## config.mk

```make
export PLATFORM = asap7
export DESIGN_NAME = uart_tx
export DESIGN_NICKNAME = d
export VERILOG_FILES = /design/src/rtl/uart_tx.sv
export SDC_FILE = /design/constraint.sdc
export NUM_CORES = 1
export LEC_CHECK = 0
export BUFFER_PORTS_ARGS = -buffer_cell BUFx2_ASAP7_75t_R
export CAP_MARGIN = 20
export CORE_MARGIN = 2.5
export CORE_UTILIZATION = 57
export CORNER = WC
export DETAILED_ROUTE_END_ITERATION = 12
export PLACE_DENSITY = 0.78
export SYNTH_ARGS = -nofsm -noshare
export SYNTH_HDL_FRONTEND = slang
export SYNTH_SLANG_ARGS = --single-unit
```

## constraint.sdc

```tcl
# times in ps, capacitances in fF
create_clock -name clk -period 710 [get_ports clk]
set_clock_uncertainty 15 [all_clocks]
set_input_delay 142 -clock clk [delete_from_list [all_inputs] [get_ports clk]]
set_output_delay 142 -clock clk [all_outputs]
set_load 0.5 [all_outputs]
```

## src/rtl/uart_tx.sv

```systemverilog
// uart_tx - buffered UART transmitter.
//
// Bytes written on the user port are queued in a small synchronous FIFO and
// sent as frames of 1 start bit, 8 data bits (LSB first), an optional parity
// bit and 1 or 2 stop bits. When another byte is waiting at the end of the
// stop period, its start bit follows with no idle gap.
//
// Parameters:
//   CLK_DIV   - clock cycles per UART bit (>= 2)
//   PARITY    - "NONE", "ODD" or "EVEN"
//   STOP_BITS - 1 or 2
//   FIFO_EA   - FIFO address width, depth = 2**FIFO_EA (>= 1)
//
// Ports:
//   clk        - clock, rising edge
//   rstn       - synchronous active-low reset
//   tx_data    - byte to transmit, sampled only on an accepted write
//   tx_en      - write strobe, accepted when tx_rdy is high
//   tx_rdy     - FIFO not full (registered)
//   o_uart_tx  - serial line, idle high (registered)
module uart_tx #(
  parameter int unsigned CLK_DIV   = 434,
  parameter string       PARITY    = "NONE",
  parameter int unsigned STOP_BITS = 1,
  parameter int unsigned FIFO_EA   = 4
) (
  input  logic       clk,
  input  logic       rstn,
  input  logic [7:0] tx_data,
  input  logic       tx_en,
  output logic       tx_rdy,
  output logic       o_uart_tx
);

  localparam int unsigned DEPTH = 1 << FIFO_EA;
  localparam int unsigned CW    = FIFO_EA + 1;
  localparam int unsigned TW    = (CLK_DIV > 1) ? $clog2(CLK_DIV) : 1;
  localparam logic        PAR_EN  = (PARITY != "NONE");
  localparam logic        PAR_ODD = (PARITY == "ODD");

  typedef enum logic [2:0] {
    S_IDLE,
    S_START,
    S_DATA,
    S_PARI,
    S_STOP
  } state_t;

  // ---------------------------------------------------------------------------
  // FIFO
  // ---------------------------------------------------------------------------
  logic [7:0]         mem_q [DEPTH];
  logic [FIFO_EA-1:0] wr_ptr_q;
  logic [FIFO_EA-1:0] rd_ptr_q;
  logic [CW-1:0]      count_q;
  logic [CW-1:0]      count_d;
  logic               tx_rdy_q;
  logic               avail_q;
  logic [7:0]         rd_data_q;
  logic               wr_en;
  logic               pop;

  // Fullness comes from the registered count only, so a pop in the same
  // cycle never opens a slot early.
  assign wr_en = tx_en & tx_rdy_q;

  always_comb begin
    count_d = count_q + CW'(wr_en) - CW'(pop);
  end

  // Block-RAM style storage: registered read of the head entry every cycle.
  always_ff @(posedge clk) begin
    if (rstn && wr_en) begin
      mem_q[wr_ptr_q] <= tx_data;
    end
    rd_data_q <= mem_q[rd_ptr_q];
  end

  always_ff @(posedge clk) begin
    if (!rstn) begin
      wr_ptr_q <= '0;
      rd_ptr_q <= '0;
      count_q  <= '0;
      tx_rdy_q <= 1'b1;
      avail_q  <= 1'b0;
    end else begin
      if (wr_en) begin
        wr_ptr_q <= wr_ptr_q + FIFO_EA'(1);
      end
      if (pop) begin
        rd_ptr_q <= rd_ptr_q + FIFO_EA'(1);
      end
      count_q  <= count_d;
      tx_rdy_q <= (count_d != CW'(DEPTH));
      // avail_q trails the count by one cycle so that it only rises once
      // rd_data_q holds the current head. It is dropped on a pop because the
      // read register still shows the entry just consumed for one more cycle.
      avail_q  <= (count_q != '0) && !pop;
    end
  end

  // ---------------------------------------------------------------------------
  // Transmit FSM
  // ---------------------------------------------------------------------------
  state_t         state_q, state_d;
  logic [TW-1:0]  timer_q, timer_d;
  logic [3:0]     bit_cnt_q, bit_cnt_d;
  logic [7:0]     shift_q, shift_d;
  logic           parity_q, parity_d;
  logic           tx_q, tx_d;
  logic           bit_end;

  assign bit_end = (timer_q == TW'(CLK_DIV - 1));

  always_ff @(posedge clk) begin
    if (!rstn) begin
      state_q   <= S_IDLE;
      timer_q   <= '0;
      bit_cnt_q <= '0;
      shift_q   <= '0;
      parity_q  <= 1'b0;
      tx_q      <= 1'b1;
    end else begin
      state_q   <= state_d;
      timer_q   <= timer_d;
      bit_cnt_q <= bit_cnt_d;
      shift_q   <= shift_d;
      parity_q  <= parity_d;
      tx_q      <= tx_d;
    end
  end

  always_comb begin
    state_d   = state_q;
    bit_cnt_d = bit_cnt_q;
    shift_d   = shift_q;
    parity_d  = parity_q;
    tx_d      = tx_q;
    pop       = 1'b0;
    // The bit timer free-runs while a frame is on the line and wraps at the
    // end of every bit, so bit boundaries never drift.
    if (state_q == S_IDLE || bit_end) begin
      timer_d = '0;
    end else begin
      timer_d = timer_q + TW'(1);
    end

    unique case (state_q)
      S_IDLE: begin
        tx_d = 1'b1;
        if (avail_q) begin
          pop      = 1'b1;
          shift_d  = rd_data_q;
          parity_d = (^rd_data_q) ^ PAR_ODD;
          tx_d     = 1'b0;
          state_d  = S_START;
        end
      end

      S_START: begin
        if (bit_end) begin
          tx_d      = shift_q[0];
          shift_d   = {1'b0, shift_q[7:1]};
          bit_cnt_d = '0;
          state_d   = S_DATA;
        end
      end

      S_DATA: begin
        if (bit_end) begin
          if (bit_cnt_q == 4'd7) begin
            bit_cnt_d = '0;
            if (PAR_EN) begin
              tx_d    = parity_q;
              state_d = S_PARI;
            end else begin
              tx_d    = 1'b1;
              state_d = S_STOP;
            end
          end else begin
            bit_cnt_d = bit_cnt_q + 4'd1;
            tx_d      = shift_q[0];
            shift_d   = {1'b0, shift_q[7:1]};
          end
        end
      end

      S_PARI: begin
        if (bit_end) begin
          bit_cnt_d = '0;
          tx_d      = 1'b1;
          state_d   = S_STOP;
        end
      end

      S_STOP: begin
        if (bit_end) begin
          if (bit_cnt_q == 4'(STOP_BITS - 1)) begin
            bit_cnt_d = '0;
            if (avail_q) begin
              // Chain straight into the next start bit.
              pop      = 1'b1;
              shift_d  = rd_data_q;
              parity_d = (^rd_data_q) ^ PAR_ODD;
              tx_d     = 1'b0;
              state_d  = S_START;
            end else begin
              tx_d    = 1'b1;
              state_d = S_IDLE;
            end
          end else begin
            bit_cnt_d = bit_cnt_q + 4'd1;
          end
        end
      end

      default: begin
        tx_d    = 1'b1;
        state_d = S_IDLE;
      end
    endcase
  end

  assign tx_rdy    = tx_rdy_q;
  assign o_uart_tx = tx_q;

endmodule

```

Word level (Yosys, flattened, before mapping)

Memory sizes are Yosys's and may differ from the RTL's. A register that Yosys moved wholly into a read port is not among the register bits.
Cells that the tools add are included.

Output and inout port bits: 2
Word-level logic and storage cells: 86
Register bits: 40
Memories kept: 1
Bits in writable memories: 128
Input port bits: 11

Multiplexer cells: 36
Reduce and logical (&&, ||, !) cells: 15
$add $sub $neg: 6
Equal/unequal tests: 16
Bitwise operators: 2

Memories:

| name  | depth | width | read ports | clocked after memory_dff | write ports | RTL line | text |
|---|---|---|---|---|---|---|---|
| mem_q | 16    | 8     | 1          | 1                        | 1           | 52       | `logic [7:0] mem_q [DEPTH];` |

Operators with widths:

| operator                                                               | number |
|---|---|
| 8-bit 2-to-1 mux                                                       | 6 |
| 8-bit one-hot mux with 4 select lines                                  | 1 |
| 3-bit 2-to-1 mux                                                       | 7 |
| 4-bit 2-to-1 mux                                                       | 5 |
| 2-bit != test (second input constant)                                  | 8 |
| 3-bit one-hot mux with 5 select lines                                  | 1 |
| 1-bit 2-to-1 mux                                                       | 13 |
| 4-bit by 1-bit adder with 4-bit output (second input constant)         | 3 |
| 4-bit one-hot mux with 3 select lines                                  | 1 |
| 9-bit by 1-bit adder with 9-bit output (second input constant)         | 1 |
| 9-bit equality test (second input constant)                            | 1 |
| 7-bit AND reduction                                                    | 1 |
| 3-bit by 2-bit equality test with 1-bit output (second input constant) | 2 |
| 6-bit AND reduction                                                    | 1 |
| 5-bit by 1-bit adder with 5-bit output                                 | 1 |
| 5-bit != test (second input constant)                                  | 1 |
| 1-bit one-hot mux with 5 select lines                                  | 1 |
| 5-bit AND reduction                                                    | 1 |
| 5-bit nonzero test                                                     | 1 |
| 5-bit by 1-bit subtractor with 5-bit output                            | 1 |
| 4-bit by 3-bit equality test with 1-bit output (second input constant) | 1 |
| 4-bit logical NOT                                                      | 1 |
| 4-bit AND reduction                                                    | 1 |
| 4-bit nonzero test                                                     | 1 |
| other kinds (12)                                                       | 14 |

Longest topological paths before layout

Gate-level depths: netlist of the first run.

Depth in word-level cells: 6
Gate-level depth with buffers: 13
Gate-level depth less buffers: 11

Worst setup path after synthesis of the first run

OpenSTA, ideal clock, no wires.

Path kind: register to register
Start: register timer_q[4]
End: register tx_rdy_q, in the netlist tx_rdy
Period minus slack after synthesis: 702.1 ps
Buffers on the path: 2
Setup slack: 7.9 ps
Data arrival time: 677.8 ps
Cell stages (with the launch flop): 14
Required time: 685.8 ps
Library setup time: 9.2 ps
Cells stage by stage: DFFHQNx1 > NOR2x1 > AND5x1 > AO21x1 > BUFx2 > NAND3x1 > AOI21x1 > FAx1 > BUFx2 > OR4x1 > OA21x2 > XNOR2x2 > OR4x1 > AO21x1

Cells in the longest elaborated chain, start to end: 5

Ends and longest elaborated chain:

| element                                     | RTL line | text |
|---|---|---|
| start: declaration                          | 106      | `logic [TW-1:0] timer_q, timer_d;` |
| start signal: assignment                    | 125      | `timer_q <= timer_d;` |
| 9-bit equality test                         | 113      | `assign bit_end = (timer_q == TW'(CLK_DIV - 1));` |
| 1-bit 2-to-1 mux                            | 197      | `if (bit_end) begin` |
| 1-bit one-hot mux with 2 select lines       | 148      | `unique case (state_q)` |
| 5-bit by 1-bit subtractor with 5-bit output | 68       | `count_d = count_q + CW'(wr_en) - CW'(pop);` |
| 5-bit != test                               | 94       | `tx_rdy_q <= (count_d != CW'(DEPTH));` |
| end signal: assignment                      | 94       |  |
| end: declaration                            | 57       | `logic tx_rdy_q;` |

Every way passes these cells.
A chain may end at the register's enable or synchronous reset.

Final worst setup path of the first run

Start: register bit_cnt_q[2]
End: register tx_rdy_q, in the netlist tx_rdy

Cells in the longest elaborated chain, start to end: 6

Ends and longest elaborated chain:

| element                                     | RTL line | text |
|---|---|---|
| start: declaration                          | 107      | `logic [3:0] bit_cnt_q, bit_cnt_d;` |
| start signal: assignment                    | 126      | `bit_cnt_q <= bit_cnt_d;` |
| 4-bit logical NOT                           | 198      | `if (bit_cnt_q == 4'(STOP_BITS - 1)) begin` |
| 1-bit 2-to-1 mux                            | 198      |  |
| 1-bit 2-to-1 mux                            | 197      |  |
| 1-bit one-hot mux with 2 select lines       | 148      |  |
| 5-bit by 1-bit subtractor with 5-bit output | 68       |  |
| 5-bit != test                               | 94       |  |

Every way passes these cells.

==> metrics.cfg, run 1 <==
[floorplan]
initial_core_util=0.5903
io_pins=13
coreArea_um2=210.2
die_x_um=19.75
dieArea_um2=390.2
die_h_um=19.75
num_rows=53

[detailed_routing]
route.top_layer_used=M5
drc=0
drt-m2-wl_um=877
routed-wl-m4_um=177
dr.pass1.iters=3
drtAntennaViolNets=0
drt_iter0_markers=227
routed_wl_mm=2.243
via_per_inst=7.503
wire_per_inst_um=2.087
wl_m3_mm=1.165
dr_total_vias=8066

[pwr]
finalPower_mw=0.8533
p_sw_mw=0.2706
p_leak_nw=1599
internal_power_mw=0.5811
power_density_mw_per_mm2=6533
seqPwrFrac=0.397
ir_drop_mv=2.479
clockPowerShare=0.246
pwr-share-comb=0.358
switching_share=0.3171

[place]
dp_worst_setup_slack_ps=49.78
hpwl_mm=1.453
place_inst=1043
placed_cell_area_um2=123.0
portBuffers=12
gp_congestion=0.5667

[cts]
ctsHoldBuffers=0
root_buffer=BUFx4
worstSkewPairLatency_ps=131
htreeDepth=4
cts_sinks=176
cts_buffers=17
cts-resized-gates=0
cts_tree=built
cts.reportedPaths.clkPinSlew_ps=29
cts_setup_buffers=0
clockBufferDepth=2

[final_layout]
num_antenna_cells=0
n_fill_cell=1058
fin_area_um2=130.6
nNetsFinal=968
post-route-util=0.6215
drive_above_1_share=0.2797
multiInputGateArea_um2=62.61
regArea_um2=51.38
area.growth.synth_to_final_pct=5.276
fin_cells=1075

[logic_synthesis]
ys.warnings.count=1
synth_compound_area_frac=0.2532
synthAdderAreaFrac=0.001645
syn_inst=987
ys_seq_elements=176
yosysSeqAreaShare=0.4136
synth_comb_area_leader=compound AO/OA/AOI/OAI gates
synthArstFlopShare=0
synth.distinct_cells=33
synth_area_per_cell_um2=0.1257
synth.cell_area_um2=124.1
mappedNetlistNets=999
synth-simple-area-share=0.2355
synth_xor_area_frac=0.01422
synth_ff_type=DFFHQNx1

[sta]
fin_ws_ps=45.75
worstMarginPinSlew_ps=252.4
hold_slack_ps=54.13
min_period_over_period=0.9356
max_freq_ghz=1.505
rsz0062_at_grt=no
final-setup-viol-count=0
fin_setup_tns_ps=0
hold_viol=0
slew_violations=0
fin_crit_ps=664.3
timing.slew.headroom=0.2112

[status]
status=completed

[global_route]
grt_pass1_vias=7055
grt_util_all_layers=0.07002
grt_max_degree=78
grt_pass1_wl_mm=3.592
grt_overflow=0

[critical_path]
cp.arrival_ps=776
criticalPathCategory=reg -> reg
cp_max_fo=6
cp.required_ps=822
cp-start-kind=register
end_kind=register

[job]
max_cap_violations=0

[hold_path]
hold_class=in -> reg

## logic make-up after synthesis
group / count (synthesis)
xor gates and xnor gates: 11
AOI/OAI and AO/OA: 310
and+or+nand+nor: 324
adders and majority gates: 1
DFF: 176
buffers and inverters: 165
## worst paths after layout
path | startpoint | cells after the start | end | slack [ps]
setup / recovery | bit_cnt_q[2] | 12 | tx_rdy | 46
hold / removal | rstn | 2 | wr_ptr_q[1] | 54
setup reg to reg | bit_cnt_q[2] | 12 | tx_rdy | 46
hold reg to reg | mem_q[2][5] | 2 | mem_q[2][5] | 82
## worst max-delay path: stages, from the launching register on
cell      delay [ps]
DFFHQNx1          98
AND4x1            70
AND3x1            43
AO21x1            62
NAND3x1           41
AOI21x1           28
FAx1              43
BUFx2             56
NAND2x1           19
OA21x2            37
XNOR2x2           55
OR4x1             58
AO21x1            35
## power by group through the flow
stage | clock [mW] | combinational [mW] | sequential, mW
floorplan | 0 | 0.303 | 0.338
finish | 0.210 | 0.305 | 0.339
detailed placement | 0 | 0.304 | 0.347
global placement | 0 | 0.302 | 0.347
CTS | 0.210 | 0.305 | 0.339
global route | 0.218 | 0.320 | 0.341
## layer usage
metal / GRT usage / vias up
M7: 0 / -
M6: 0 / 0
M5: 0.009510 / 0
M4: 0.01815 / 22
M3: 0.1477 / 380
M2: 0.1617 / 4422
M1: - / 3242
## cell usage in the layout, fill, tap and decap left out, types with 16 or more instances in the layout
cell	n
OA21x2	88
OA211x2	69
INVx1	87
AND3x1	40
NOR2x1	69
OR3x1	27
DFFHQNx1	174
AO21x1	129
AND2x2	25
BUFx2	26
NAND2x1	130
BUFx10	16
## synthesized netlist by cell type (all sizes together) (3+ instances only)
| library cell | n | area share |
|---|---|---|
| INV | 87 | 0.031 |
| DFFHQN | 176 | 0.41 |
| AOI21 | 7 | 0.0066 |
| XNOR2 | 7 | 0.0090 |
| NOR2 | 69 | 0.049 |
| OR3 | 27 | 0.019 |
| AND3 | 40 | 0.028 |
| NAND2 | 132 | 0.094 |
| AND4 | 7 | 0.0059 |
| OR4 | 3 | 0.0025 |
| OAI21 | 11 | 0.010 |
| AND2 | 25 | 0.018 |
| XOR2 | 4 | 0.0052 |
| AND5 | 5 | 0.0061 |
| AO21 | 129 | 0.091 |
| OR2 | 11 | 0.0078 |
| BUF | 78 | 0.051 |
| OA21 | 88 | 0.072 |
| OA211 | 69 | 0.065 |
## sequential cells by signal, indices dropped and copies added (netlist names), 4 cells and up
register / flops
shift_q: 8
timer_q: 9
count_q: 5
rd_ptr_q: 4
wr_ptr_q: 4
rd_data_q: 8
bit_cnt_q: 4
mem_q: 128
## area by class of cell
cell class                 count  share of cell area
multi-input combinational    646              0.4793
sequential                   176              0.3933
clock buffer                  19             0.03003
inverter                      87             0.02913
clock inverter                13             0.02824
tap                          106             0.02366
timing repair buffer          28             0.01630
(Power assumes the default switching activity.)
==> run 2, diff against run 1 <==
- BUFFER_PORTS_ARGS: -buffer_cell BUFx2_ASAP7_75t_R -> default
- DONT_BUFFER_PORTS: default -> 1
==> run 2 against run 1 <==
  * Non-clock buffer count decreased by 8
  * Die area unchanged
  * Fmax increased by 2.9%
  * Largest cell class unchanged
  * Final cell count decreased by 0.74%
  * Register-to-register slack improved by 19 ps
  * Cell area decreased by 1.0%
  * Count of clock-buffer cells in the layout increased by 1
  * Sequential share of layout area increased by 0.41 points
  * Clock power decreased by 2%
  * Sequential cell count unchanged
  * Critical path depth unchanged
  * Combinational power about the same
==> metrics.cfg, run 2 (same netlist as run 1, synthesis figures left out) <==
[status]
status=completed

[detailed_routing]
dr_total_vias=7993
drc=0
drtAntennaViolNets=0
routed-wl-m4_um=190
drt_iter0_markers=276
via_per_inst=7.491
drt-m2-wl_um=861
routed_wl_mm=2.210
wire_per_inst_um=2.071
wl_m3_mm=1.130
dr.pass1.iters=4

[cts]
cts.reportedPaths.clkPinSlew_ps=28
htreeDepth=4
cts-resized-gates=0
cts_tree=built
ctsHoldBuffers=0
clockBufferDepth=2
worstSkewPairLatency_ps=127
cts_buffers=17
cts_sinks=176
root_buffer=BUFx4
cts_setup_buffers=0

[final_layout]
drive_above_1_share=0.2737
area.growth.synth_to_final_pct=4.183
largest-register=mem_q
layout_commonest_cell=DFFHQNx1
num_antenna_cells=0
largest_registers=mem_q x128, timer_q x9
largest_reg_flops=128
layout_common_cells=DFFHQNx1, NAND2x1, AO21x1
nNetsFinal=960

[sta]
fin_ws_ps=64.58
min_period_over_period=0.9090
fin_setup_tns_ps=0
worstMarginPinSlew_ps=269.9
hold_slack_ps=6.788
fin_crit_ps=645.4
rsz0062_at_grt=no
hold_viol=0
final-setup-viol-count=0
slew_violations=0
max_freq_ghz=1.549
timing.slew.headroom=0.1567

[critical_path]
r2r_cells=12
cp.required_ps=820
rr_startpoint=bit_cnt_q[2]
cp_cell_sequence=AND4x1, AND3x1, AO21x1, AO21x1, AOI21x1, FAx1, BUFx2, AOI21x1, AO21x1, OA21x2, OR4x1, AO21x1
cp-start-kind=register
slowest_delay_ps=98
cp.arrival_ps=755
cp_max_fo=4
worstSetupStartpoint=bit_cnt_q[2]
critPathSlowestCell=DFFHQNx1
end_kind=register
crit_top_cell=AO21x1
critical_path.top_delay_family=compound AO/OA/AOI/OAI gates
criticalPathCategory=reg -> reg
cp_num_buf_inv=1
path_depth=12

[global_route]
grt_pass1_vias=7142
grt_max_degree=78
grt_pass1_wl_mm=3.491
grt_overflow=0
grt_util_all_layers=0.06788

[pwr]
clockPowerShare=0.243
seqPwrFrac=0.398
ir_drop_mv=2.328
switching_share=0.3038
internal_power_mw=0.5864
p_sw_mw=0.2565
pwr-share-comb=0.359
p_leak_nw=1586
power_density_mw_per_mm2=6533

[hold_path]
holdPathStages=1
min_from=tx_data[5]
hold_class=in -> reg

[floorplan]
coreArea_um2=210.2
die_x_um=19.75
num_rows=53
initial_core_util=0.5903
io_pins=13
die_h_um=19.75
dieArea_um2=390.2

[place]
portBuffers=0
dp_worst_setup_slack_ps=71.72
gp_congestion=0.5609
hpwl_mm=1.417

[job]
max_cap_violations=0

run 2: cell types whose count changed in the layout (fill, tap and decap cells not counted), sizes merged:
cell	before	now
CKINVDC	10	6
BUF	47	40
INV	90	93
run 2: path summary, 6_finish.rpt:
path | endpoint | slack [ps]
worst max register to register | tx_rdy | 65
worst min register to register | mem_q[1][0] | 82
worst min-delay path | mem_q[5][5] | 7
worst max-delay path | tx_rdy | 65
run 2: power groups by stage:
stage / registers (mW) / logic [mW] / clock network (mW)
after floorplan: 0.338 / 0.303 / 0
after global placement: 0.344 / 0.299 / 0
after detailed placement: 0.345 / 0.301 / 0
after CTS: 0.336 / 0.302 / 0.206
after global routing: 0.339 / 0.317 / 0.214
final: 0.336 / 0.303 / 0.205
run 2: metrics by stage:
| stage | cell area (um^2) | std cells | total power, mW | utilization |
|---|---|---|---|---|
| after floorplan | 124.1 | 987 | 0.6417 | - |
| after global placement | 121.9 | 1028 | 0.6432 | 0.5801 |
| after detailed placement | 121.9 | 1028 | 0.6453 | 0.5801 |
| after CTS | 128.8 | 1060 | 0.8446 | 0.6126 |
| after global routing | 129.3 | 1067 | 0.8697 | 0.6150 |
| final | 129.3 | 1067 | 0.8445 | 0.6150 |
run 2: layer usage:
| layer | part of all wire | GRT usage | vias up |
|---|---|---|---|
| M1 | - | - | 3226 |
| M2 | 0.39 | 0.1563 | 4343 |
| M3 | 0.51 | 0.1423 | 397 |
| M4 | 0.086 | 0.01565 | 25 |
| M5 | 0.011 | 0.01278 | 2 |
| M6 | 0.00090 | 0 | 0 |
| M7 | 0 | 0 | - |
run 2: layout make-up:
type / count / area (um^2)
clock buffers: 20 / 4.316
clock inverters: 12 / 2.522
fillers: 1041 / 80.92
inverters: 87 / 3.805
multi-input cells: 646 / 62.61
flip-flops and latches: 176 / 51.38
well taps: 106 / 3.091
repair buffers: 20 / 1.545
==> run 3, diff against run 2 <==
- CORE_UTILIZATION: 57 -> 35
- PLACE_DENSITY: 0.78 -> default
- SKIP_CTS_REPAIR_TIMING: default -> 1
==> run 3 against run 2 <==
  * Fmax down 0.85%
  * Sequential share of layout area down 0.29 points
  * Core utilization down 24 points
  * Die area up 46%
  * Final cell count up 3.7%
  * Combinational power up 2%
  * Cell area up 0.73%
  * Sequential cell count unchanged
  * Hold slack better by 2.2 ps
  * Critical path type unchanged
  * Largest cell class unchanged
  * Highest routed layer is now M5
==> metrics.cfg, run 3 (same netlist as run 1, synthesis figures left out) <==
[sta]
max_freq_ghz=1.536
rsz0062_at_grt=no
final-setup-viol-count=0
fin_crit_ps=650.9
hold_viol=0
fin_setup_tns_ps=0
timing.slew.headroom=0.1680
min_period_over_period=0.9168
worstMarginPinSlew_ps=266.2
slew_violations=0

[floorplan]
initial_core_util=0.3607
dieArea_um2=567.8
coreArea_um2=344.0
io_pins=13
num_rows=68
die_x_um=23.83
die_h_um=23.83

[global_route]
grt_max_degree=78
grt_util_all_layers=0.05156
grt_pass1_wl_mm=3.750
grt_overflow=0
grt_pass1_vias=7132

[pwr]
internal_power_mw=0.5891
clockPowerShare=0.243
seqPwrFrac=0.395
ir_drop_mv=2.062
switching_share=0.3064
p_sw_mw=0.2610
finalPower_mw=0.8517
p_leak_nw=1599
power_density_mw_per_mm2=6541
pwr-share-comb=0.363

[detailed_routing]
wire_per_inst_um=2.316
drc=0
dr_total_vias=8170
dr.pass1.iters=4
routed_wl_mm=2.562
via_per_inst=7.387
drt_iter0_markers=191
drtAntennaViolNets=0

[final_layout]
layout_common_cells=DFFHQNx1, NAND2x1, AO21x1
drive_above_1_share=0.2804
fin_cells=1106
layout_commonest_cell=DFFHQNx1
nNetsFinal=971
largest_registers=mem_q x128, timer_q x9
num_antenna_cells=0
area.growth.synth_to_final_pct=4.947
post-route-util=0.3785
largest_reg_flops=128
largest-register=mem_q

[job]
max_cap_violations=0

[cts]
clockBufferDepth=2
root_buffer=BUFx4
cts.reportedPaths.clkPinSlew_ps=26
worstSkewPairLatency_ps=129
htreeDepth=4
cts_tree=built
cts_sinks=176
cts_buffers=17

[critical_path]
cp_num_buf_inv=1
rr_startpoint=bit_cnt_q[2]
cp.arrival_ps=756
cp-start-kind=register
end_kind=register
crit_top_cell=AO21x1
critical_path.top_delay_family=compound AO/OA/AOI/OAI gates
cp.required_ps=815
critPathSlowestCell=DFFHQNx1
slowest_delay_ps=97
cp_cell_sequence=AND4x1, AND3x1, AO21x1, AO21x1, AOI21x1, FAx1, BUFx2, AOI21x1, AO21x1, OA21x2, OR4x1, AO21x1
criticalPathCategory=reg -> reg
worstSetupStartpoint=bit_cnt_q[2]
cp_max_fo=4

[place]
hpwl_mm=1.522
portBuffers=0
gp_congestion=0.5541
place_inst=1060

[hold_path]
hold_class=in -> reg
min_from=tx_data[3]

[status]
status=completed

==> run 3: path summary, 6_finish.rpt <==
check | slack (ps) | to | cells past startpoint
max reg2reg | 59 | tx_rdy | 12
max | 59 | tx_rdy | 12
min reg2reg | 82 | mem_q[2][4] | 2
min | 9 | mem_q[6][3] | 1
==> run 3: worst register-to-register path: stages, from the launching register on <==
cell	delay [ps]
DFFHQNx1	97
AND4x1	68
AND3x1	43
AO21x1	47
AO21x1	40
AOI21x1	19
FAx1	70
BUFx2	61
AOI21x1	16
AO21x1	38
OA21x2	36
OR4x1	59
AO21x1	35
==> run 3: per-layer routing <==
layer / up-vias / global-route usage / wire length (um)
M6: 0 / 0 / 0
M5: 0 / 0.009944 / 30
M4: 37 / 0.01563 / 172
M3: 309 / 0.1012 / 1248
M1: 3246 / - / -
M2: 4578 / 0.1228 / 1110
M7: - / 0 / 0
==> run 3: layout make-up <==
class	count	area, um^2
Clock buffer	20	4.447
Clock inverter	10	1.662
Fill cell	1668	213.8
Inverter	87	3.805
Multi-Input combinational cell	646	62.61
Sequential cell	176	51.38
Tap cell	136	3.966
Timing Repair Buffer	31	2.347
==> run 3: per-stage QoR <==
stage | hold slack, ps | instance area, um^2 | setup slack [ps]
6_report | 9.035 | 130.2 | 59.05
3_3_place_gp | 80.97 | 122.9 | 72.21
4_1_cts | -5.389 | 129.0 | 57.26
2_1_floorplan | 79.02 | 124.1 | 7.947
3_5_place_dp | 81.21 | 122.9 | 64.74
5_1_grt | -0.8050 | 130.2 | 42.62
==> run 3: power by group through the flow <==
stage,clock (mW),sequential (mW),combinational (mW)
3_3_place_gp,0,0.345,0.304
5_1_grt,0.216,0.338,0.325
4_1_cts,0.209,0.336,0.306
3_5_place_dp,0,0.345,0.305
2_1_floorplan,0,0.338,0.303
6_report,0.207,0.336,0.309
